==> src/rtl/toggle_sync_rx.sv <==
// toggle_sync_rx: destination-side toggle CDC receiver; queues each synchronized
// tgl_in transition as an event and returns an ack toggle per accepted event.
module toggle_sync_rx #(
    parameter int SYNC_STAGES = 2,
    parameter int PEND_DEPTH  = 4,
    parameter int CNT_W       = 8
) (
    input  logic             clk,
    input  logic             rst_n,
    input  logic             tgl_in,
    input  logic             evt_ready,
    output logic             evt_valid,
    output logic             ack_tgl,
    output logic             overrun,
    output logic [3:0]       pend_cnt,
    output logic [CNT_W-1:0] evt_cnt
);
    localparam logic [2:0] GUARD_MAX = 3'(SYNC_STAGES + 1);
    localparam logic [3:0] PEND_MAX  = 4'(PEND_DEPTH);

    logic [SYNC_STAGES-1:0] r_sync;
    logic                   r_tgl_d;
    logic [2:0]             r_guard;
    logic [3:0]             r_pend;
    logic [CNT_W-1:0]       r_evt_cnt;
    logic                   r_ack;
    logic                   r_overrun;
    logic                   w_armed;
    logic                   w_edge;
    logic                   w_acc;
    logic                   w_full;
    logic [3:0]             w_pend_nxt;

    // Edges are masked until the sync chain and tgl_d hold post-reset samples,
    // so a level held high across reset is not mistaken for a transition.
    assign w_armed   = r_guard == GUARD_MAX;
    assign w_edge    = (r_sync[SYNC_STAGES-1] ^ r_tgl_d) & w_armed;
    assign evt_valid = r_pend != 4'd0;
    assign w_acc     = evt_valid & evt_ready;
    assign w_full    = r_pend == PEND_MAX;

    always_comb begin
        w_pend_nxt = r_pend;
        if (w_edge && !w_acc && !w_full)
            w_pend_nxt = r_pend + 4'd1;
        else if (w_acc && !w_edge)
            w_pend_nxt = r_pend - 4'd1;
    end

    always_ff @(posedge clk or negedge rst_n) begin
        if (!rst_n) begin
            r_sync    <= '0;
            r_tgl_d   <= 1'b0;
            r_guard   <= 3'd0;
            r_pend    <= 4'd0;
            r_evt_cnt <= '0;
            r_ack     <= 1'b0;
            r_overrun <= 1'b0;
        end else begin
            r_sync    <= {r_sync[SYNC_STAGES-2:0], tgl_in};
            r_tgl_d   <= r_sync[SYNC_STAGES-1];
            r_guard   <= w_armed ? r_guard : r_guard + 3'd1;
            r_pend    <= w_pend_nxt;
            r_overrun <= w_edge & ~w_acc & w_full;
            if (w_acc) begin
                r_ack     <= ~r_ack;
                r_evt_cnt <= r_evt_cnt + 1'b1;
            end
        end
    end

    assign ack_tgl  = r_ack;
    assign overrun  = r_overrun;
    assign pend_cnt = r_pend;
    assign evt_cnt  = r_evt_cnt;
endmodule

==> config.mk <==
export PLATFORM = ihp-sg13g2
export DESIGN_NAME = toggle_sync_rx
export DESIGN_NICKNAME = d
export VERILOG_FILES = /design/src/rtl/toggle_sync_rx.sv
export SDC_FILE = /design/constraint.sdc
export NUM_CORES = 1
export LEC_CHECK = 0
export ABC_AREA = 1
export BUFFER_PORTS_ARGS = -buffer_cell sg13g2_buf_2
export CORE_AREA = 18 18 81 84
export DETAILED_ROUTE_END_ITERATION = 10
export DIE_AREA = 0 0 99 102
export PLACE_DENSITY = 0.76
export SYNTH_ARGS = -nofsm -noshare
export SYNTH_HDL_FRONTEND = slang
export SYNTH_SLANG_ARGS = --single-unit
export TNS_END_PERCENT = 5
==> constraint.sdc <==
create_clock -name clk -period 1.8 [get_ports clk]
set_clock_uncertainty 0.15 [all_clocks]
set_input_delay 0.09 -clock clk [delete_from_list [all_inputs] [get_ports clk]]
set_output_delay 0.09 -clock clk [all_outputs]
set_load 0.01 [all_outputs]
Word-level counts from Yosys, hierarchy flattened
Index checks and enable logic that the tools add are counted.

word-level totals
  RAM bits = 0
  register bits after elaboration = 20
  latch bits = 0
  word-level logic and storage cells = 30
  memories kept = 0
  bits in read-only memories = 0
  input port bits = 4
  output and inout port bits = 15

operators by class
  add/subtract/negate cells = 4
  eq/ne operators = 2
  div/mod/pow operators = 0
  bitwise gates (word level) = 7
  shifts and indexed selects = 0
  $mul = 0
  mux-type cells = 2
  reductions and logical operators = 8
  $lt $le $gt $ge = 0

operators with widths
  cell                 count
  $add 8x1->8 const B  1
  $mux 4               2
  $add 4x1->4 const B  1
  $and 1x1->1          4
  $eq 4x3->1 const B   1
  $reduce_bool 4->1    1
  $sub 4x1->4 const B  1
  $add 3x1->3 const B  1
  $eq 3x2->1 const B   1
  $logic_and 1x1->1    3
  $logic_not 1->1      3
  $not 1->1            2
  $reduce_bool 2->1    1
  $xor 1x1->1          1

Logic depth before layout (Yosys ltp)
Gate-level depths: netlist of the first run.

  word-level depth = 6
  gate-level depth with buffers = 13
  mapped depth without buffers = 13

Worst setup path after synthesis of the first run
No wires, ideal clock.

  path kind = reg2reg
  start point = reg r_pend[0] (netlist: pend_cnt[0])
  end point = reg r_evt_cnt[7] (netlist: evt_cnt[7])
  stages on the path, launching flop included = 11
  data required time = 1527 ps
  slack = 469 ps
  library setup time = 123 ps
  path buffers = 0
  arrival time = 1058 ps
  cells stage by stage = dfrbpq_1 nor2_2 nand3_1 nand2_2 nor3_2 nand2_2 nor2b_2 nand2_1 nor2b_2 nand2_2 xnor2_1

on the way
  longest elaborated chain between the ends = 2

ends and longest elaborated chain
  element                 line  text
  start, declared         24    logic [3:0] r_pend;
  start signal, assigned  63    r_pend <= w_pend_nxt;
  $reduce_bool 4->1       38    assign evt_valid = r_pend != 4'd0;
  net evt_valid           12    output logic evt_valid,
  $and 1x1->1             39    assign w_acc = evt_valid & evt_ready;
  end signal, assigned    67    r_evt_cnt <= r_evt_cnt + 1'b1;
  end, declared           25    logic [CNT_W-1:0] r_evt_cnt;

The timed path passes the listed nets, and every way through them passes these cells.
A chain may end at the register's enable or synchronous reset.

Worst setup path in the final report of the first run
  start point = reg r_pend[2] (netlist: pend_cnt[2])
  end point = reg r_evt_cnt[7] (netlist: evt_cnt[7])

on the way
  longest elaborated chain between the ends = 2

ends and longest elaborated chain
  element            line
  $reduce_bool 4->1  38
  $and 1x1->1        39

Every way passes these cells.

==> results of run 1 <==
[cell usage after synthesis (all sizes together)]
| cell type | number | area, um2 |
|---|---|---|
| nand2 | 12 | 105 |
| nor3 | 1 | 16.3 |
| nand2b | 2 | 18.1 |
| xor2 | 3 | 43.5 |
| nor2b | 4 | 47.2 |
| or2 | 1 | 10.9 |
| dfrbpq | 20 | 980 |
| o21ai | 5 | 45.4 |
| xnor2 | 8 | 116 |
| nor2 | 9 | 83.5 |
| a21oi | 5 | 50.8 |
| nand3 | 4 | 36.3 |
| inv | 12 | 70.8 |
| nand4 | 1 | 10.9 |
| a21o | 1 | 12.7 |
[flip-flops by register name, indices dropped and copies added (netlist names)]
name and flops:
overrun 1, r_guard 3, ack_tgl 1, r_sync 2, r_tgl_d 1, pend_cnt 4
evt_cnt 8
[worst paths after layout]
check                            start          end  slack [ps]  depth (start not counted)
setup reg to reg           pend_cnt[2]   evt_cnt[7]         390                         10
setup / recovery           pend_cnt[2]   evt_cnt[7]         390                         10
hold reg to reg              r_sync[0]    r_sync[1]          50                          0
min in group asynchronous        rst_n  pend_cnt[3]         330                          2
max in group asynchronous        rst_n   r_guard[1]         880                          3
hold / removal               r_sync[0]    r_sync[1]          50                          0
[final cells by class]
type                            instances  area (um2)
Sequential cell                        20         980
Timing Repair Buffer                   23         227
Multi-Input combinational cell         56         597
Inverter                               12        70.8
Clock buffer                            5        45.4
Fill cell                             241        2090
[metal layers]
metal / wire length (um) / vias to the layer above / track usage, % / share of wire [%]
Metal1: - / 349 / - / -
Metal2: 1190 / 279 / 9.07 / 49
Metal3: 1200 / 6 / 6.80 / 50
Metal4: 12 / 0 / 0 / 0.50
Metal5: 0 / - / 0 / 0
[power breakdown]
| part | switching [mW] | internal [mW] |
|---|---|---|
| clock | 0.0881 | 0.0552 |
| sequential | 0.0760 | 0.781 |
| combinational | 0.232 | 0.213 |
[critical path, cell delays in order, from the launching register on]
cell	delay [ps]
dfrbpq_1	230
inv_2	60
nand3_1	70
nand2_2	130
nor3_2	150
nand2_2	90
nor2b_2	70
nand2_1	100
nor2b_2	90
nand2_2	60
xnor2_1	90
[layout by cell type (no fill, tap or decap)]
cell and n:
nor2b_2 3, or2_2 1, a21oi_1 4, nor2_1 4
buf_1 2, nor2b_1 1, nor3_2 1, xor2_1 3
inv_2 3, a21o_1 1, nand3_1 4, o21ai_1 5
dlygate4sd3_1 3, nand2_2 5, nand4_1 1, a21oi_2 1
nor2_2 5, nand2_1 7, inv_1 9, buf_2 23
xnor2_1 8, nand2b_1 2, dfrbpq_1 20
[logic make-up after synthesis]
kind of cell	count (synthesis)
and+or+nand+nor	34
AOI/OAI and AO/OA	11
DFF	20
buffers and inverters	12
xor gates and xnor gates	11
[metrics by stage]
| stage | hold WS [ps] | setup WS (ps) | cell area [um2] |
|---|---|---|---|
| after floorplan | -27.8 | 469 | 1650 |
| after global placement | 32.4 | 470 | 1830 |
| after detailed placement | 32.3 | 423 | 1830 |
| after CTS | 10.5 | 390 | 1900 |
| after global routing | 58.8 | 259 | 1920 |
| final | 51.7 | 389 | 1920 |
==> parameters.txt, run 1 <==
Parameter                              Value

STA
  Final slew viol count ... 0
  Final period util ... 78.4%
  Hold Violations, Final ... 0
  Total negative setup slack ... 0 ps
  Final critical path time including I/O delays and setup ... 1410 ps
  Measured slew at the worst slew-check pin ... 214 ps
  Max-fanout violation count ... 0
  Maximum clock rate ... 709 MHz
  Total of endpoints with negative setup slack in the final report ... 0
  Slew HR ... 91.5%
  Unrepaired setup endpoints after global routing ... no

Synthesis
  Number of nets produced by synthesis ... 92
  Dominant combinational cell family by area after synthesis ... simple AND/OR/NAND/NOR gates
  Post-synthesis mux area share ... 0%
  Register bit count reported by yosys ... 20
  Post-synthesis xor/xnor area fraction ... 9.69%
  YS warnings ... 1
  Area share of and/or/nand/nor cells after synthesis ... 19.9%
  Cell count after synthesis ... 88
  Post-Syn Area ... 1650 um2
  Count of distinct cell types in the synthesized netlist ... 20
  Compound-gate portion of the synthesized area ... 6.61%
  Proportion of synthesized chip area in sequential cells ... 59.5%
  Mean area per synthesized cell ... 18.7 um2

Final layout
  Final core area utilization ... 47.9%
  Synthesis-to-layout area growth ... 16.5%
  # diodes ... 0
  Final #Nets ... 122
  Ratio of cells with drive above 1 in the final layout ... 36.2%
  Post-Layout Cell Count ... 116

Pwr
  Worst IR drop on VDD ... 5200 uV
  PnR Total Power ... 1.44 mW
  Total power density per cell area ... 753 nW/um2
  Leakage Power ... 140 nW

Floorplanning
  Die width ... 99 um
  Number of placement rows ... 17
  Die outline height ... 102 um
  Number of tapcells ... 0
  Effective utilization at floorplan ... 41.1%
  Overall die area ... 10100 um2
  # IOs ... 19
  Standard cell core area ... 4010 um2

Detailed routing
  Remaining antenna violation count ... 0
  Via count ... 634
  Via-per-instance ratio ... 5.47
  Count of routing violations after the opening detailed-route iteration ... 25
  Detailed-route wire length ... 2400 um
  1st-pass router iterations ... 4
  Drt wl/cell ... 20.7 um
  Number of DRC violations after detailed routing ... 0

Critical path
  Critical path required time ... 1720 ps
  Highest net fanout along the worst path ... 8
  Critical path endpoint category ... register
  CP Launch Type ... register
  Critical path start-end classification ... reg -> reg
  CP arrival ... 1330 ps

Clock network
  Number of sinks handled by clock tree synthesis ... 20
  Number of buffers on the longest clock path ... 2
  CTS tree ... built
  Number of setup buffers added after CTS ... 0
  Hold buffers post-CTS ... 2
  CTS H-tree depth ... 2
  Clock Latency Late Sink ... 190 ps
  Number of buffers added by the clock tree synthesis step ... 5
  Post-cts gate resize count ... 0
  Root Driver ... buf_2
  CTS clock-pin slew for the worst setup and hold paths ... 60 ps

Place
  Instance count after placement with tap cells included ... 108
  Half-perimeter wire length after placement ... 1910 um
  Gpl congestion ... 0.479
  Number of buffers inserted by port buffering ... 18

Global routing
  Tot GR Track Use ... 3.92%
  Total grt overflow ... 0
  First-pass GRT wire length ... 4180 um
  Initial antenna violation count ... 0
  Pin count of the biggest net entering global routing ... 9
  Via count of the first global-routing pass ... 698

Status
  Result of the run ... finished, final reports clean

Flow run
  # Max-Cap Violations ... 0

Worst hold path
  Path class of the lowest-slack min-delay path ... reg -> reg
No activity file was read; power rests on OpenSTA's default activity.
==> run 2: changes to the inputs <==
PLACE_DENSITY = 0.78   (was 0.76)
clock period = 1.15 ns   (was 1.8 ns; I/O delays follow)
==> parameters.txt, run 2 (synthesis gave the netlist of run 1 again) <==
Parameter                              Value

Clock network
  Root Driver ... buf_2
  CTS H-tree depth ... 2 (unchanged)
  CTS clock-pin slew for the worst setup and hold paths ... 60 ps (about the same)
  Number of sinks handled by clock tree synthesis ... 20 (unchanged)
  CTS tree ... built
  Clock Latency Late Sink ... 190 ps (about the same)
  Number of buffers on the longest clock path ... 2 (unchanged)
  Number of buffers added by the clock tree synthesis step ... 5 (unchanged)

Detailed routing
  Number of DRC violations after detailed routing ... 0 (unchanged)
  Count of routing violations after the opening detailed-route iteration ... 38 (+52%)
  1st-pass router iterations ... 4 (unchanged)
  Detailed-route wire length ... 2890 um (+21%)
  Via-per-instance ratio ... 4.89 (-11%)
  Drt wl/cell ... 18.8 um (-9.1%)
  Via count ... 753 (+19%)
  Remaining antenna violation count ... 0 (unchanged)

Place
  Half-perimeter wire length after placement ... 2280 um (+19%)
  Number of buffers inserted by port buffering ... 18 (unchanged)
  Gpl congestion ... 0.483 (+0.90%)
  Worst slack at placement ... -175 ps (-598 ps)
  Instance count after placement with tap cells included ... 135 (+25%)

Critical path
  Critical path start-end classification ... reg -> reg
  Internal reg-to-reg setup slack ... -110 ps (-500 ps)
  CP arrival ... 1190 ps (-140 ps)
  Highest net fanout along the worst path ... 4 (-4)
  Endpoint of the worst setup timing path ... pend_cnt[3]
  Crit. path cell count ... 12 (+2)
  Register-to-Register Path Depth ... 12 (+2)
  Slowest cell on the critical path ... dfrbpq_2
  Critical path required time ... 1080 ps (-640 ps)
  Buffers & Inverters on Critical Path ... 1 (unchanged)
  Max incr delay on CP ... 210 ps (-20 ps)
  Most used cell, CP ... nor2_2
  Cell family contributing the most delay on the critical path ... simple AND/OR/NAND/NOR gates
  Critical register-to-register path endpoint ... pend_cnt[3]
  Critical path endpoint category ... register
  Origin of the worst setup path ... pend_cnt[0]
  CP cell instances ... nor2_2 -> nand3_1 -> nand2_2 -> nand2_2 -> nor2b_2 -> nor2_2 -> nor2_2 -> inv_2 -> o21ai_1 -> nand2_1 -> nand3_1 -> nand2_1
  R2r startpoint ... pend_cnt[0]
  CP Launch Type ... register

Pwr
  Leakage Power ... 126 nW (-10%)
  PnR Total Power ... 2.50 mW (+73%)
  Worst IR drop on VDD ... 8730 uV (+68%)
  Total power density per cell area ... 1130 nW/um2 (+50%)

Global routing
  Initial antenna violation count ... 0 (unchanged)
  Total grt overflow ... 0 (unchanged)
  Tot GR Track Use ... 4.27% (+0.34 points)
  Via count of the first global-routing pass ... 800 (+15%)
  First-pass GRT wire length ... 4670 um (+12%)
  Pin count of the biggest net entering global routing ... 9 (unchanged)

Final layout
  Max FFs per register ... 8 (unchanged)
  Commonest cells after routing, fill and taps aside ... 39 x buf_1, 23 x buf_2, 17 x dfrbpq_1, 9 x inv_1, 8 x xnor2_1
  Ratio of cells with drive above 1 in the final layout ... 31.2% (-5.0 points)
  Synthesis-to-layout area growth ... 34.7%
  Post-Layout Cell Count ... 154 (+33%)
  # diodes ... 0 (unchanged)
  Final core area utilization ... 55.3% (+7.5 points)
  Final #Nets ... 157 (+29%)
  Most common cell after layout, fill and taps aside ... buf_1

STA
  Hold Violations, Final ... 0 (unchanged)
  Measured slew at the worst slew-check pin ... 216 ps (+2.47 ps)
  Max-fanout violation count ... 0 (unchanged)
  Slew HR ... 91.4% (-0.099 points)
  Setup slack after layout ... -114 ps (-503 ps)
  Maximum clock rate ... 791 MHz (+12%)
  Final critical path time including I/O delays and setup ... 1260 ps (-147 ps)
  Final slew viol count ... 0 (unchanged)
  Total of endpoints with negative setup slack in the final report ... 8 (+8)
  Unrepaired setup endpoints after global routing ... yes
  Final period util ... 110% (+31 points)

Floorplanning
  Standard cell core area ... 4010 um2 (unchanged)
  # IOs ... 19 (unchanged)
  Number of placement rows ... 17 (unchanged)
  Number of tapcells ... 0 (unchanged)
  Die outline height ... 102 um (unchanged)
  Effective utilization at floorplan ... 41.1% (unchanged)
  Die width ... 99 um (unchanged)
  Overall die area ... 10100 um2 (unchanged)

Worst hold path
  Path class of the lowest-slack min-delay path ... reg -> reg

Status
  Result of the run ... finished, violations left
  Failing checks ... negative setup slack

Flow run
  # Max-Cap Violations ... 0 (unchanged)
==> run 2: changes by cell type in the layout (fill, tap and decap cells not counted), sizes merged <==
cell         previous run  this run
buf                    25        64
dlygate4sd3             3         2
==> run 2: worst min-delay path by stage <==
stage | startpoint | depth (start not counted) | slack [ps] | endpoint
2_1_floorplan | tgl_in | 0 | -60 | r_sync[0]
3_3_place_gp | tgl_in | 1 | -1 | r_sync[0]
4_1_cts | r_sync[0] | 0 | 50 | r_sync[1]
6_report | r_sync[0] | 0 | 50 | r_sync[1]
3_5_place_dp | tgl_in | 1 | -1 | r_sync[0]
5_1_grt | r_sync[0] | 0 | 60 | r_sync[1]
==> run 2: area by class of cell <==
cell class	count	area [um2]
inverter	12	70.8
clock buffer	8	67.1
sequential	20	985
fill	220	1790
multi-input combinational	56	601
timing repair buffer	58	495
==> run 2: report_power, final <==
group / switching [mW] / total, mW / internal, mW
Clock: 0.147 / 0.262 / 0.116
Combinational: 0.454 / 0.911 / 0.456
Sequential: 0.0953 / 1.33 / 1.23
Total: 0.696 / 2.50 / 1.80
==> run 2: timing repair <==
item | in CTS | in global routing
gates resized for setup | 0 | 1
endpoints found under the hold margin | 5 | 0
setup buffers | 9 | 0
hold buffers | 2 | 0
pin swaps | 4 | 0
endpoints found under the setup margin | 7 | 9
==> run 2: routing by layer <==
layer	part of all wire (%)	track usage [%]	vias up	routed length, um
Metal3	42	6.54	23	1210
Metal5	0	0	-	0
Metal1	-	-	424	-
Metal2	54	11.0	306	1560
Metal4	4.2	0	0	121
==> run 2: through the flow <==
step	setup TNS (ps)	hold slack, ps	cell area (um2)
finish	-614	51.2	2220
global route	-1370	59.6	2220
CTS	-651	52.2	2200
detailed placement	-629	-1.24	2030
global placement	-377	-1.20	2030
floorplan	-665	-60.3	1660
